===== src/rtl/pong_pkg.sv =====
// Shared pong definitions: game-state encoding, field geometry, serve
// parameters and the common position/velocity width.
package pong_pkg;

  localparam int POS_W = 10;

  typedef enum logic [1:0] {
    ST_IDLE  = 2'd0,
    ST_SERVE = 2'd1,
    ST_PLAY  = 2'd2,
    ST_SCORE = 2'd3
  } game_state_t;

  localparam logic [POS_W-1:0] CENTER_X     = 10'd320;
  localparam logic [POS_W-1:0] CENTER_Y     = 10'd240;
  localparam logic [POS_W-1:0] UP_Y         = 10'd140;
  localparam logic [POS_W-1:0] DOWN_Y       = 10'd340;
  localparam logic [POS_W-1:0] LEFT_GOAL_X  = 10'd130;
  localparam logic [POS_W-1:0] RIGHT_GOAL_X = 10'd510;
  localparam logic [POS_W-1:0] INIT_VX      = 10'd2;
  localparam logic [POS_W-1:0] INIT_VY      = 10'd1;
  localparam logic [POS_W-1:0] SPEED_CAP    = 10'd8;

  localparam int HOLD_STEPS = 60;
  localparam int HOLD_W     = $clog2(HOLD_STEPS);

  function automatic logic [POS_W-1:0] negate(input logic [POS_W-1:0] v);
    return ~v + 1'b1;
  endfunction

endpackage


===== src/rtl/ball_integrator.sv =====
// Pure datapath: integrates one velocity step into the ball position,
// clamps y to the walls and flags/saturates goals on the new x.
module ball_integrator
  import pong_pkg::*;
(
  input  logic [POS_W-1:0] pos_x,
  input  logic [POS_W-1:0] pos_y,
  input  logic [POS_W-1:0] vel_x,
  input  logic [POS_W-1:0] vel_y,
  output logic [POS_W-1:0] new_x,
  output logic [POS_W-1:0] new_y,
  output logic             goal_left,
  output logic             goal_right
);

  logic [POS_W:0] sum_x;
  logic [POS_W:0] sum_y;

  // NOTE: every output gets a value on every path, so no latches are inferred.
  always_comb begin
    // 11-bit modular add of unsigned position and sign-extended velocity;
    // bit POS_W is the sign of the result.
    sum_x = {1'b0, pos_x} + {vel_x[POS_W-1], vel_x};
    sum_y = {1'b0, pos_y} + {vel_y[POS_W-1], vel_y};

    goal_left  = sum_x[POS_W] || (sum_x[POS_W-1:0] <= LEFT_GOAL_X);
    goal_right = !sum_x[POS_W] && (sum_x[POS_W-1:0] >= RIGHT_GOAL_X);

    if (goal_left)       new_x = LEFT_GOAL_X;
    else if (goal_right) new_x = RIGHT_GOAL_X;
    else                 new_x = sum_x[POS_W-1:0];

    if (sum_y[POS_W] || (sum_y[POS_W-1:0] < UP_Y)) new_y = UP_Y;
    else if (sum_y[POS_W-1:0] > DOWN_Y)             new_y = DOWN_Y;
    else                                            new_y = sum_y[POS_W-1:0];
  end

endmodule


===== src/rtl/ball_motion.sv =====
// Registered ball-motion stage: serve/play/score sequencing, velocity latch,
// position integration and goal pulses. Optional BALL_SPEEDUP_EN adds rally speed-up.
module ball_motion
  import pong_pkg::*;
(
  input  logic             clk,
  input  logic             reset,
  input  logic             step,
  input  logic             start,
  input  logic             game_over,
  input  logic [POS_W-1:0] next_speed_x,
  input  logic [POS_W-1:0] next_speed_y,
  output logic [POS_W-1:0] ball_x,
  output logic [POS_W-1:0] ball_y,
  output logic [POS_W-1:0] now_speed_x,
  output logic [POS_W-1:0] now_speed_y,
  output logic [1:0]       game_state,
  output logic             point_p1,
  output logic             point_p2
);

  game_state_t       state, state_next;
  logic [HOLD_W-1:0] hold_cnt, hold_next;
  logic              serve_neg;
  logic [POS_W-1:0]  new_x, new_y, latch_vx;
  logic              goal_left, goal_right;

  ball_integrator u_integrator (
    .pos_x      (ball_x),
    .pos_y      (ball_y),
    .vel_x      (next_speed_x),
    .vel_y      (next_speed_y),
    .new_x      (new_x),
    .new_y      (new_y),
    .goal_left  (goal_left),
    .goal_right (goal_right)
  );

  assign game_state = state;

  always_comb begin
    state_next = state;
    hold_next  = hold_cnt;
    unique case (state)
      ST_IDLE:  if (start) state_next = ST_SERVE;
      ST_SERVE: state_next = ST_PLAY;
      ST_PLAY:  if (step && (goal_left || goal_right)) state_next = ST_SCORE;
      ST_SCORE: begin
        if (step) begin
          if (hold_cnt == HOLD_W'(HOLD_STEPS - 1)) begin
            hold_next  = '0;
            state_next = game_over ? ST_IDLE : ST_SERVE;
          end else begin
            hold_next = hold_cnt + 1'b1;
          end
        end
      end
      default: state_next = ST_IDLE;
    endcase
  end

  // NOTE: sequential state uses non-blocking assignments so every register
  // samples pre-edge values regardless of block ordering.
  always_ff @(posedge clk or posedge reset) begin
    if (reset) begin
      state    <= ST_IDLE;
      hold_cnt <= '0;
    end else begin
      state    <= state_next;
      hold_cnt <= hold_next;
    end
  end

`ifdef BALL_SPEEDUP_EN
  logic [3:0]       rally_cnt, rally_inc;
  logic             flip, bump;
  logic [POS_W-1:0] mag, mag_adj;

  // A sign change of x velocity is a paddle hit; every 4th hit adds one
  // pixel/step of magnitude to the latched x velocity.
  always_comb begin
    flip      = next_speed_x[POS_W-1] != now_speed_x[POS_W-1];
    rally_inc = rally_cnt + 1'b1;
    bump      = flip && (rally_inc[1:0] == 2'd0);
    mag       = next_speed_x[POS_W-1] ? negate(next_speed_x) : next_speed_x;
    mag_adj   = (bump && (mag < SPEED_CAP)) ? mag + 1'b1 : mag;
    latch_vx  = next_speed_x[POS_W-1] ? negate(mag_adj) : mag_adj;
  end

  always_ff @(posedge clk or posedge reset) begin
    if (reset) begin
      rally_cnt <= '0;
    end else if (state == ST_SERVE) begin
      rally_cnt <= '0;
    end else if (state == ST_PLAY && step && !goal_left && !goal_right && flip) begin
      rally_cnt <= rally_inc;
    end
  end
`else
  assign latch_vx = next_speed_x;
`endif

  always_ff @(posedge clk or posedge reset) begin
    if (reset) begin
      ball_x      <= CENTER_X;
      ball_y      <= CENTER_Y;
      now_speed_x <= '0;
      now_speed_y <= '0;
      point_p1    <= 1'b0;
      point_p2    <= 1'b0;
      serve_neg   <= 1'b0;
    end else begin
      point_p1 <= 1'b0;
      point_p2 <= 1'b0;
      unique case (state)
        ST_SERVE: begin
          ball_x      <= CENTER_X;
          ball_y      <= CENTER_Y;
          now_speed_x <= serve_neg ? negate(INIT_VX) : INIT_VX;
          now_speed_y <= INIT_VY;
        end
        ST_PLAY: begin
          if (step) begin
            ball_x <= new_x;
            ball_y <= new_y;
            if (goal_left || goal_right) begin
              now_speed_x <= '0;
              now_speed_y <= '0;
              point_p1    <= goal_right;
              point_p2    <= goal_left;
              // The next serve heads toward the player who just conceded.
              serve_neg   <= goal_left;
            end else begin
              now_speed_x <= latch_vx;
              now_speed_y <= next_speed_y;
            end
          end
        end
        ST_SCORE: begin
          if (state_next == ST_IDLE) begin
            ball_x <= CENTER_X;
            ball_y <= CENTER_Y;
          end
        end
        default: ;
      endcase
    end
  end

endmodule


===== config.mk =====
export PLATFORM = asap7
export DESIGN_NAME = ball_motion
export DESIGN_NICKNAME = d
export VERILOG_FILES = /design/src/rtl/pong_pkg.sv /design/src/rtl/ball_integrator.sv /design/src/rtl/ball_motion.sv
export SDC_FILE = /design/constraint.sdc
export NUM_CORES = 1
export LEC_CHECK = 0
export BUFFER_PORTS_ARGS = -buffer_cell BUFx2_ASAP7_75t_R
export CAP_MARGIN = 20
export CORE_MARGIN = 1.5
export CORE_UTILIZATION = 40
export CORNER = TC
export DETAILED_ROUTE_END_ITERATION = 10
export GPL_ROUTABILITY_DRIVEN = 1
export GPL_TIMING_DRIVEN = 0
export PLACE_DENSITY = 0.61
export RECOVER_POWER = 25
export SETUP_SLACK_MARGIN = 30.0
export SLEW_MARGIN = 5
export SYNTH_ARGS = -nofsm -noshare
export SYNTH_HDL_FRONTEND = slang
export SYNTH_SLANG_ARGS = --single-unit

===== constraint.sdc =====
# times in ps, capacitances in fF
create_clock -name clk -period 700 [get_ports clk]
set_input_delay 70 -clock clk [delete_from_list [all_inputs] [get_ports clk]]
set_output_delay 70 -clock clk [all_outputs]
set_load 0.5 [all_outputs]

==> impl_metrics.py, run 1 <==
metrics = {
    "global_routing": {
        "grt_pass1_vias": 3693,
        "grt_pass1_wl_um": 1880,
        "grtUsageTotal_pct": 6.73,
        "grt_max_degree": 27,
        "overflow": 0,
    },
    "timing": {
        "drv_slew": 0,
        "rsz0062_at_grt": "no",
        "fin_crit_sh_pct": 88.8,
        "maxSlewHeadroom_pct": 30.3,
        "fmax_mhz": 1610,
        "fin_skew_ps": 3.73,
        "period_needed_ps": 621,
        "worstMarginPinSlew_ps": 223,
        "hold_viol_final": 0,
        "setup_viol": 0,
        "setup_tns_ps": 0,
    },
    "clocking": {
        "post_cts_resized": 0,
        "insertion_delay_ps": 60,
        "cts_root_buffer": "BUFx4",
        "cts_buffers": 5,
        "numClockSinks": 49,
        "hold_buffers": 0,
        "htree_levels": 2,
        "cts_setup_buffers": 0,
        "clockBufferDepth": 2,
        "cts.clk_slew.worst_paths_ps": 31,
        "cts_tree": "done",
    },
    "place": {
        "port_buffers": 63,
        "dp_hpwl_um": 944,
        "dpl-instance-area_um2": 64.9,
        "placed_cells": 594,
        "gp_congestion": 0.535,
    },
    "setup_path": {
        "cp.required_ps": 744,
        "crit_end": "ball_x[1]",
        "cp-start-kind": "flop",
        "worstSetupStartpoint": "ball_x[0]",
        "reg2reg_from": "ball_x[0]",
        "crit_fanout": 5,
        "timing.critical_path.mode_cell": "MAJx2",
        "worstSetupEndpointType": "flop",
        "worst_ep_arrival_time_ps": 665,
        "critPathKind": "reg2reg",
        "r2r_setup_slack_ps": 79,
        "rr_worst_depth": 20,
        "crit_chain": "INVx4 > NAND2x1 > FAx1 > MAJx2 > AO21x1 > AOI21x1 > INVx1 > MAJx2 > MAJx2 > FAx1 > XOR2x2 > INVx1 > NOR3x1 > OA21x2 > AND5x2 > OR2x6 > NAND2x2 > INVx4 > AO31x2 > AO221x2",
        "cp_slowest_cell": "DFFASRHQNx1",
        "critPathMaxStageDelay_ps": 81,
        "reg2reg_to": "ball_x[1]",
    },
    "outcome": {
        "status": "completed",
    },
    "routing": {
        "vias": 4018,
        "drtAntennaViolNets": 0,
        "first_iter_violations": 99,
        "viasPerCell": 6.67,
        "route.detailed.drc": 0,
        "wl_per_cell_um": 1.95,
        "wl_um": 1170,
        "dr.pass1.iters": 2,
    },
    "synth": {
        "ys.flop_type": "DFFASRHQNx1",
        "synthXorXnorAreaFrac_pct": 10.3,
        "synthAdderAreaFrac_pct": 3.00,
        "async_reset_ff_share_pct": 100,
        "synth_area_per_cell_um2": 0.140,
        "yosysSeqAreaShare_pct": 33.6,
        "post_synth_num_cell_types": 50,
        "syn_area_um2": 55.3,
        "synthCells": 395,
        "synthSimpleGateAreaFrac_pct": 18.6,
        "yosys_register_bits": 49,
        "synth_comb_area_leader": "compound AO/OA/AOI/OAI gates",
        "synth_compound_area_share_pct": 26.1,
        "yosysWarningCount": 1,
    },
    "power": {
        "leakagePower_nw": 44.4,
        "ir_drop_v": 0.00243,
        "cellPowerDensity_nw_per_um2": 8620,
    },
    "floorplanning": {
        "start_util_pct": 40.7,
        "dieHeight_um": 14.8,
        "die_x_um": 14.8,
        "die_area_um2": 218,
        "core_area_um2": 136,
        "fp-row-count": 43,
        "ioPinCount": 69,
    },
    "worst_hold_path": {
        "min_path_type": "in2reg",
    },
    "layout": {
        "area_growth_pct": 18.2,
        "drive_above_1_share_pct": 38.6,
        "layout_common_cells": "BUFx2, INVx1, DFFASRHQNx1, TIEHIx1, NAND2x1",
        "diodes": 0,
        "finalInstanceArea_um2": 65.4,
        "fillers": 764,
        "fin_cells": 602,
        "final_common_cell": "BUFx2",
        "fin_nets": 543,
    },
    "job": {
        "maxCapViolations": 0,
    },
}
-- registers in the layout, indices dropped and copies added (netlist names), 2 cells and up --
signal	cells
now_speed_x	10
now_speed_y	10
ball_x	9
ball_y	9
hold_cnt	6
game_state	2
-- layout make-up --
cell class | instances | area [um^2] | area share [%]
plain buffers | 16 | 1.20 | 1.83
clock buffers | 5 | 0.510 | 0.780
clock inverters | 3 | 0.262 | 0.401
inverters | 71 | 3.38 | 5.17
multi-input cells | 257 | 32.1 | 49.1
flip-flops and latches | 49 | 18.6 | 28.4
well taps | 86 | 2.51 | 3.83
tie cells | 51 | 2.23 | 3.41
repair buffers | 64 | 4.67 | 7.13
-- power by group --
| part | switching [W] | internal (W) | leakage (nW) |
|---|---|---|---|
| combinational | 0.000176 | 0.000179 | 35.3 |
| clock | 0.0000295 | 0.0000153 | 0.904 |
| sequential | 0.0000362 | 0.000127 | 8.28 |
| total | 0.000242 | 0.000322 | 44.4 |
-- how the worst min path moves through the flow --
stage,from,end,cells after the start
floorplan,serve_neg,serve_neg,1
global placement,serve_neg,serve_neg,1
detailed placement,serve_neg,serve_neg,1
CTS,next_speed_y[9],now_speed_y[9],3
global route,next_speed_y[9],now_speed_y[9],3
finish,next_speed_y[9],now_speed_y[9],3
-- cell usage after synthesis, types with 2 or more instances --
cell type	number	area share, %
OAI22x1	9	2.4
DFFASRHQNx1	49	34
AO22x2	3	0.79
AND4x1	2	0.37
AND3x1	11	1.7
AO31x2	6	2.5
OA31x2	4	1.6
XNOR2x1	5	1.6
AO221x2	2	0.58
INVx3	2	0.26
XOR2x1	2	0.63
OR3x1	18	2.8
INVx2	9	0.95
AO22x1	11	2.6
AO21x1	15	2.4
AND5x1	3	0.63
AOI221x1	4	1.5
XOR2x2	8	2.3
FAx1	3	1.1
INVx4	2	0.32
AO221x1	3	0.79
NOR3x1	2	0.58
OR2x2	7	1.1
XNOR2x2	20	5.8
BUFx2	14	1.8
OA211x2	9	1.9
BUFx3	2	0.32
AOI22x1	10	2.6
OA22x2	2	0.53
OA21x2	10	1.8
OAI21x1	6	1.3
AOI21x1	3	0.63
INVx1	58	4.6
MAJx2	8	1.9
NAND3x1	3	0.87
AO32x1	4	0.84
NOR2x1	6	0.95
AND2x2	12	1.9
NAND2x1	29	4.6
OR4x1	9	1.7
-- metal layers --
| layer | wire (um) | part of all wire (%) | global-route usage (%) |
|---|---|---|---|
| M7 | 0 | 0 | 0 |
| M4 | 90 | 7.7 | 1.84 |
| M6 | 0 | 0 | 0 |
| M3 | 545 | 47 | 12.7 |
| M2 | 485 | 41 | 16.2 |
| M5 | 49 | 4.2 | 2.14 |
-- kinds of logic (layout without fill, tap and decap cells) --
group / count (synthesis) / in the layout
buffers and inverters: 87 / 159
and+or+nand+nor: 106 / 106
xor gates and xnor gates: 35 / 35
other: 2 / 51
DFF: 49 / 49
AOI/OAI and AO/OA: 105 / 105
adders and majority gates: 11 / 11
-- worst max-delay path: cells and delay by family, from the launching register on --
family | cells | cell delay, ps
adder cells (fa/ha/maj) | 5 | 168
AO/OA/AOI/OAI | 5 | 133
AND/OR/NAND/NOR | 5 | 118
flip-flops | 1 | 81
buffers and inverters | 4 | 61
XOR/XNOR | 1 | 39
-- metrics by stage --
step | utilization [%] | worst slack, ps | hold slack [ps] | total power (W)
2_1_floorplan | - | 114 | 54.2 | 0.000453
3_3_place_gp | 47.5 | 76.4 | 55.8 | 0.000521
3_5_place_dp | 47.7 | 74.4 | 56.5 | 0.000524
4_1_cts | 48.3 | 76.2 | 29.4 | 0.000568
5_1_grt | 48.1 | 52.0 | 27.4 | 0.000591
6_report | 48.1 | 78.6 | 28.6 | 0.000564
No activity file was read; power rests on OpenSTA's default activity.
==> run 2, diff against run 1 <==
RECOVER_POWER = not set   (was 25)
==> run 2 against run 1 <==
Against the previous run: critical path type unchanged; cell count unchanged; flip-flop and latch count unchanged; register-to-register slack about the same; total power about the same.
==> impl_metrics.py, run 2 (synthesis results as in run 1) <==
metrics = {
    "power": {
        "leakagePower_nw": 44.9,
        "ir_drop_v": 0.00243,
        "cellPowerDensity_nw_per_um2": 8590,
    },
    "floorplanning": {
        "fp-row-count": 43,
        "core_area_um2": 136,
        "die_x_um": 14.8,
        "die_area_um2": 218,
        "dieHeight_um": 14.8,
        "start_util_pct": 40.7,
        "ioPinCount": 69,
    },
    "global_routing": {
        "overflow": 0,
        "grtUsageTotal_pct": 6.73,
        "grt_pass1_wl_um": 1880,
        "grt_pass1_vias": 3693,
        "grt_max_degree": 27,
    },
    "routing": {
        "viasPerCell": 6.67,
        "first_iter_violations": 99,
        "vias": 4015,
        "wl_per_cell_um": 1.95,
        "drtAntennaViolNets": 0,
        "route.detailed.drc": 0,
        "wl_um": 1170,
        "dr.pass1.iters": 2,
    },
    "timing": {
        "setup_slack_ps": 78.7,
        "setup_viol": 0,
        "fin_skew_ps": 3.73,
        "fin_crit_sh_pct": 88.8,
        "rsz0062_at_grt": "no",
        "fmax_mhz": 1610,
        "setup_tns_ps": 0,
        "worstMarginPinSlew_ps": 122,
        "period_needed_ps": 621,
        "hold_viol_final": 0,
        "drv_slew": 0,
        "maxSlewHeadroom_pct": 61.8,
    },
    "place": {
        "dp_hpwl_um": 944,
        "dp_slack_ps": 74.4,
        "gp_congestion": 0.535,
        "port_buffers": 63,
    },
    "clocking": {
        "post_cts_resized": 0,
        "cts.clk_slew.worst_paths_ps": 31,
        "numClockSinks": 49,
        "clockBufferDepth": 2,
        "htree_levels": 2,
        "cts_buffers": 5,
        "insertion_delay_ps": 60,
        "cts_tree": "done",
        "hold_buffers": 0,
        "cts_root_buffer": "BUFx4",
        "cts_setup_buffers": 0,
    },
    "job": {
        "maxCapViolations": 0,
    },
    "outcome": {
        "status": "completed",
    },
    "setup_path": {
        "crit_fanout": 5,
        "crit_chain": "INVx4 > NAND2x1 > FAx1 > MAJx2 > AO21x1 > AOI21x1 > INVx1 > MAJx2 > MAJx2 > FAx1 > XOR2x2 > INVx1 > NOR3x1 > OA21x2 > AND5x2 > OR2x6 > NAND2x2 > INVx4 > AO31x2 > AO221x2",
        "critPathMaxStageDelay_ps": 81,
        "r2r_setup_slack_ps": 79,
        "worstSetupStartpoint": "ball_x[0]",
        "worstSetupEndpointType": "flop",
        "cp_top_family": "adder cells",
        "cp.required_ps": 744,
        "reg2reg_from": "ball_x[0]",
        "reg2reg_to": "ball_x[1]",
        "cp_num_cells": 20,
        "cp_slowest_cell": "DFFASRHQNx1",
        "critPathKind": "reg2reg",
        "timing.critical_path.mode_cell": "MAJx2",
        "worst_ep_arrival_time_ps": 665,
        "cp-start-kind": "flop",
        "crit_end": "ball_x[1]",
        "rr_worst_depth": 20,
        "crit_buf_inv": 4,
    },
    "worst_hold_path": {
        "min_path_type": "in2reg",
    },
    "layout": {
        "utilization_pct": 48.3,
        "diodes": 0,
        "drive_above_1_share_pct": 38.8,
        "layout_common_cells": "BUFx2, INVx1, DFFASRHQNx1, TIEHIx1, NAND2x1",
        "largestRegisters": "now_speed_x (10), now_speed_y (10)",
        "fillers": 765,
        "final_common_cell": "BUFx2",
        "fin_nets": 543,
        "area_growth_pct": 18.7,
    },
}
==> run 2: worst min-delay path by stage <==
stage	start	to	slack, ps	cells past startpoint
finish	next_speed_y[9]	now_speed_y[9]	29	3
global route	next_speed_y[9]	now_speed_y[9]	27	3
detailed placement	serve_neg	serve_neg	56	1
floorplan	serve_neg	serve_neg	54	1
CTS	next_speed_y[9]	now_speed_y[9]	29	3
global placement	serve_neg	serve_neg	56	1
==> run 2: cell type report <==
class	count	area (um^2)	share of cell area, %
clock buffers	5	0.510	0.777
inverters	71	3.40	5.17
multi-input cells	257	32.1	48.9
well taps	86	2.51	3.82
plain buffers	16	1.20	1.82
clock inverters	3	0.262	0.400
flip-flops and latches	49	18.6	28.3
tie cells	51	2.23	3.40
repair buffers	64	4.91	7.48
==> run 2: layer usage <==
layer / wire, um / GRT usage, % / vias up
M2: 486 / 16.2 / 2236
M1: - / - / 1536
M6: 0 / 0 / 0
M5: 49 / 2.14 / 0
M3: 545 / 12.7 / 197
M7: 0 / 0 / -
M4: 89 / 1.84 / 46
==> run 2: stage by stage <==
step	hold slack (ps)	total power (W)	std cells	area, um^2
finish	28.6	0.000564	602	65.7
global route	27.4	0.000591	602	65.7
CTS	29.4	0.000568	602	65.7
detailed placement	56.5	0.000524	594	64.9
global placement	55.8	0.000521	593	64.6
floorplan	54.2	0.000453	444	57.5
==> run 2: power by group <==
group	total (W)	internal [W]	switching (W)
sequential	0.000164	0.000127	0.0000362
combinational	0.000356	0.000180	0.000176
clock	0.0000448	0.0000153	0.0000295
total	0.000564	0.000322	0.000242
==> run 2: tightest hold or removal path, stage by stage <==
cell	delay [ps]
BUFx2	17
NAND2x1	13
OAI22x1	9
==> run 3, diff against run 2 <==
ABC_AREA = 1   (was not set)
GPL_TIMING_DRIVEN = 1   (was 0)
==> run 3 against run 2 <==
Against the previous run: clock power up 1%; cell count up 7.0%; sequential power down 2%; register-to-register slack better by 63 ps; critical path depth down 4; total power up 15%; clock-buffer cell count up 1; first-iteration DRC count down 57%; non-clock buffer count down 13; worst hold slack better by 2.6 ps; largest cell class unchanged.
==> impl_metrics.py, run 3 <==
metrics = {
    "layout": {
        "fillers": 755,
        "largestRegisters": "now_speed_x (10), now_speed_y (10)",
        "fin_nets": 585,
        "drive_above_1_share_pct": 27.1,
        "finalInstanceArea_um2": 66.3,
        "multi_input_area_um2": 32.9,
        "diodes": 0,
        "regArea_um2": 18.6,
        "area_growth_pct": 16.9,
        "layout_common_cells": "INVx1, BUFx2, NAND2x1",
        "final_common_cell": "INVx1",
    },
    "clocking": {
        "insertion_delay_ps": 61,
        "cts_tree": "done",
        "post_cts_resized": 0,
        "htree_levels": 2,
        "clockBufferDepth": 2,
        "numClockSinks": 49,
        "cts_root_buffer": "BUFx4",
        "hold_buffers": 0,
        "cts_setup_buffers": 0,
        "cts.clk_slew.worst_paths_ps": 30,
        "cts_buffers": 5,
    },
    "global_routing": {
        "grt_pass1_wl_um": 1880,
        "grt_max_degree": 50,
        "overflow": 0,
        "grtUsageTotal_pct": 6.48,
        "grt_pass1_vias": 3733,
    },
    "synth": {
        "synth_area_per_cell_um2": 0.128,
        "synthCells": 443,
        "ys.flop_type": "DFFASRHQNx1",
        "synthTopCellsByArea": "DFFASRHQNx1, NAND2x1, NOR2x1",
        "async_reset_ff_share_pct": 100,
        "yosys_register_bits": 49,
        "synthTopCellsByCount": "INVx1, NAND2x1, DFFASRHQNx1",
        "synth.largest_area_cell": "DFFASRHQNx1",
        "post_synth_num_cell_types": 31,
        "synth_most_common_cell": "INVx1",
        "yosysWarningCount": 1,
        "yosysSeqAreaShare_pct": 32.8,
        "syn_area_um2": 56.7,
        "yosys.area.top_type_share_pct": 32.8,
    },
    "power": {
        "p_int_w": 0.000330,
        "ir_drop_v": 0.00266,
        "power_switching_w": 0.000318,
        "combPwrFrac_pct": 68.4,
        "p_sw_share_pct": 49.1,
        "power_frac_seq_pct": 24.7,
        "power_w": 0.000649,
        "cellPowerDensity_nw_per_um2": 9790,
        "power.share.clock_pct": 7.0,
        "leakagePower_nw": 42.9,
    },
    "outcome": {
        "status": "completed",
    },
    "timing": {
        "maxSlewHeadroom_pct": 42.1,
        "period_needed_ps": 559,
        "fin_skew_ps": 4.69,
        "setup_slack_ps": 141,
        "setup_tns_ps": 0,
        "fmax_mhz": 1790,
        "fin_crit_sh_pct": 79.8,
        "rsz0062_at_grt": "no",
        "timing.hold.ws_ps": 31.2,
        "drv_slew": 0,
        "hold_viol_final": 0,
        "worstMarginPinSlew_ps": 185,
        "setup_viol": 0,
    },
    "routing": {
        "m3_length_um": 512,
        "route.detailed.drc": 0,
        "wl_m2_um": 502,
        "highest_layer": "M5",
        "viasPerCell": 6.06,
        "vias": 3905,
        "wl_um": 1140,
        "wl_per_cell_um": 1.78,
        "first_iter_violations": 43,
        "drtAntennaViolNets": 0,
        "dr.pass1.iters": 4,
        "m4_length_um": 87,
    },
    "setup_path": {
        "crit_chain": "INVx4 > NAND2x2 > FAx1 > NAND3x1 > INVx1 > OAI21x1 > AOI22x1 > FAx1 > OR3x1 > NOR2x1 > NAND3x1 > NOR2x1 > OAI21x1 > NAND2x1 > NAND2x1 > AND2x2",
        "crit_buf_inv": 2,
        "cp_top_family": "simple AND/OR/NAND/NOR gates",
        "critPathMaxStageDelay_ps": 86,
        "crit_fanout": 17,
        "cp_slowest_cell": "OAI21x1",
        "worstSetupEndpointType": "flop",
        "cp.required_ps": 744,
        "critPathKind": "reg2reg",
        "worst_ep_arrival_time_ps": 603,
        "cp-start-kind": "flop",
    },
    "place": {
        "dp_hpwl_um": 927,
        "dp_slack_ps": 139,
        "dpl-instance-area_um2": 65.5,
        "port_buffers": 66,
        "gp_congestion": 0.537,
    },
    "worst_hold_path": {
        "min_path_type": "in2reg",
    },
    "floorplanning": {
        "fp-row-count": 43,
        "dieHeight_um": 14.9,
        "die_x_um": 14.9,
        "core_area_um2": 138,
        "start_util_pct": 41.1,
        "die_area_um2": 222,
        "ioPinCount": 69,
    },
    "job": {
        "maxCapViolations": 0,
    },
}
-- run 3: changes by cell type in the layout (fill, tap and decap cells not counted), sizes merged, moves of 9 or more --
cell	change
OR4	-9
BUF	-12
XNOR2	-9
INV	+23
NOR2	+40
AO22	-12
OAI21	+24
OA211	-9
XOR2	+10
NAND3	+15
NAND2	+25
OR3	-16
AOI21	+25
-- run 3: worst paths after layout --
path,endpoint,startpoint,cells past startpoint,slack (ps)
setup reg to reg,now_speed_x[1],ball_x[0],16,141
hold reg to reg,serve_neg,serve_neg,1,56
min in group asynchronous,now_speed_y[7],reset,3,53
max in group asynchronous,ball_x[6],reset,3,569
setup / recovery,now_speed_x[1],ball_x[0],16,141
hold / removal,now_speed_y[4],next_speed_y[4],3,31
-- run 3: layout make-up --
class                           instances  share of cell area, %
Clock buffer                            6                  0.880
Clock inverter                          2                  0.264
Inverter                               95                   6.58
Multi-Input combinational cell        288                   49.7
Sequential cell                        49                   28.0
Tap cell                               86                   3.79
Tie cell                               51                   3.37
Timing Repair Buffer                   67                   7.39
-- run 3: through the flow --
stage	util (%)	cells
final	48.0	644
after global routing	48.0	644
after CTS	48.0	644
after detailed placement	47.5	636
after global placement	47.5	636
after floorplan	-	492
-- run 3: power by group through the flow --
stage	clock network [W]	logic [W]	registers, W
3_3_place_gp	0	0.000445	0.000163
6_report	0.0000453	0.000444	0.000160
3_5_place_dp	0	0.000447	0.000163
5_1_grt	0.0000492	0.000470	0.000163
4_1_cts	0.0000468	0.000449	0.000160
2_1_floorplan	0	0.000380	0.000159
-- run 3: cell families (layout without fill, tap and decap cells) --
family	count (synthesis)	count (layout)	share of synthesized area (%)
AND/OR/NAND/NOR	145	145	25.1
buffers and inverters	104	170	8.96
AO/OA/AOI/OAI	101	101	20.9
flip-flops	49	49	32.8
XOR/XNOR	36	36	10.2
adder cells (fa/ha/maj)	6	6	1.78
other	2	51	0.154
-- run 3: metal layers --
layer,GRT usage (%),vias up
M1,-,1547
M2,15.8,2149
M3,11.9,168
M4,2.11,41
M5,1.89,0
M6,0,0
M7,0,-
-- run 3: worst min-delay path: stages --
cell and delay, ps:
BUFx2 18, NAND2x1 13, OAI22x1 9
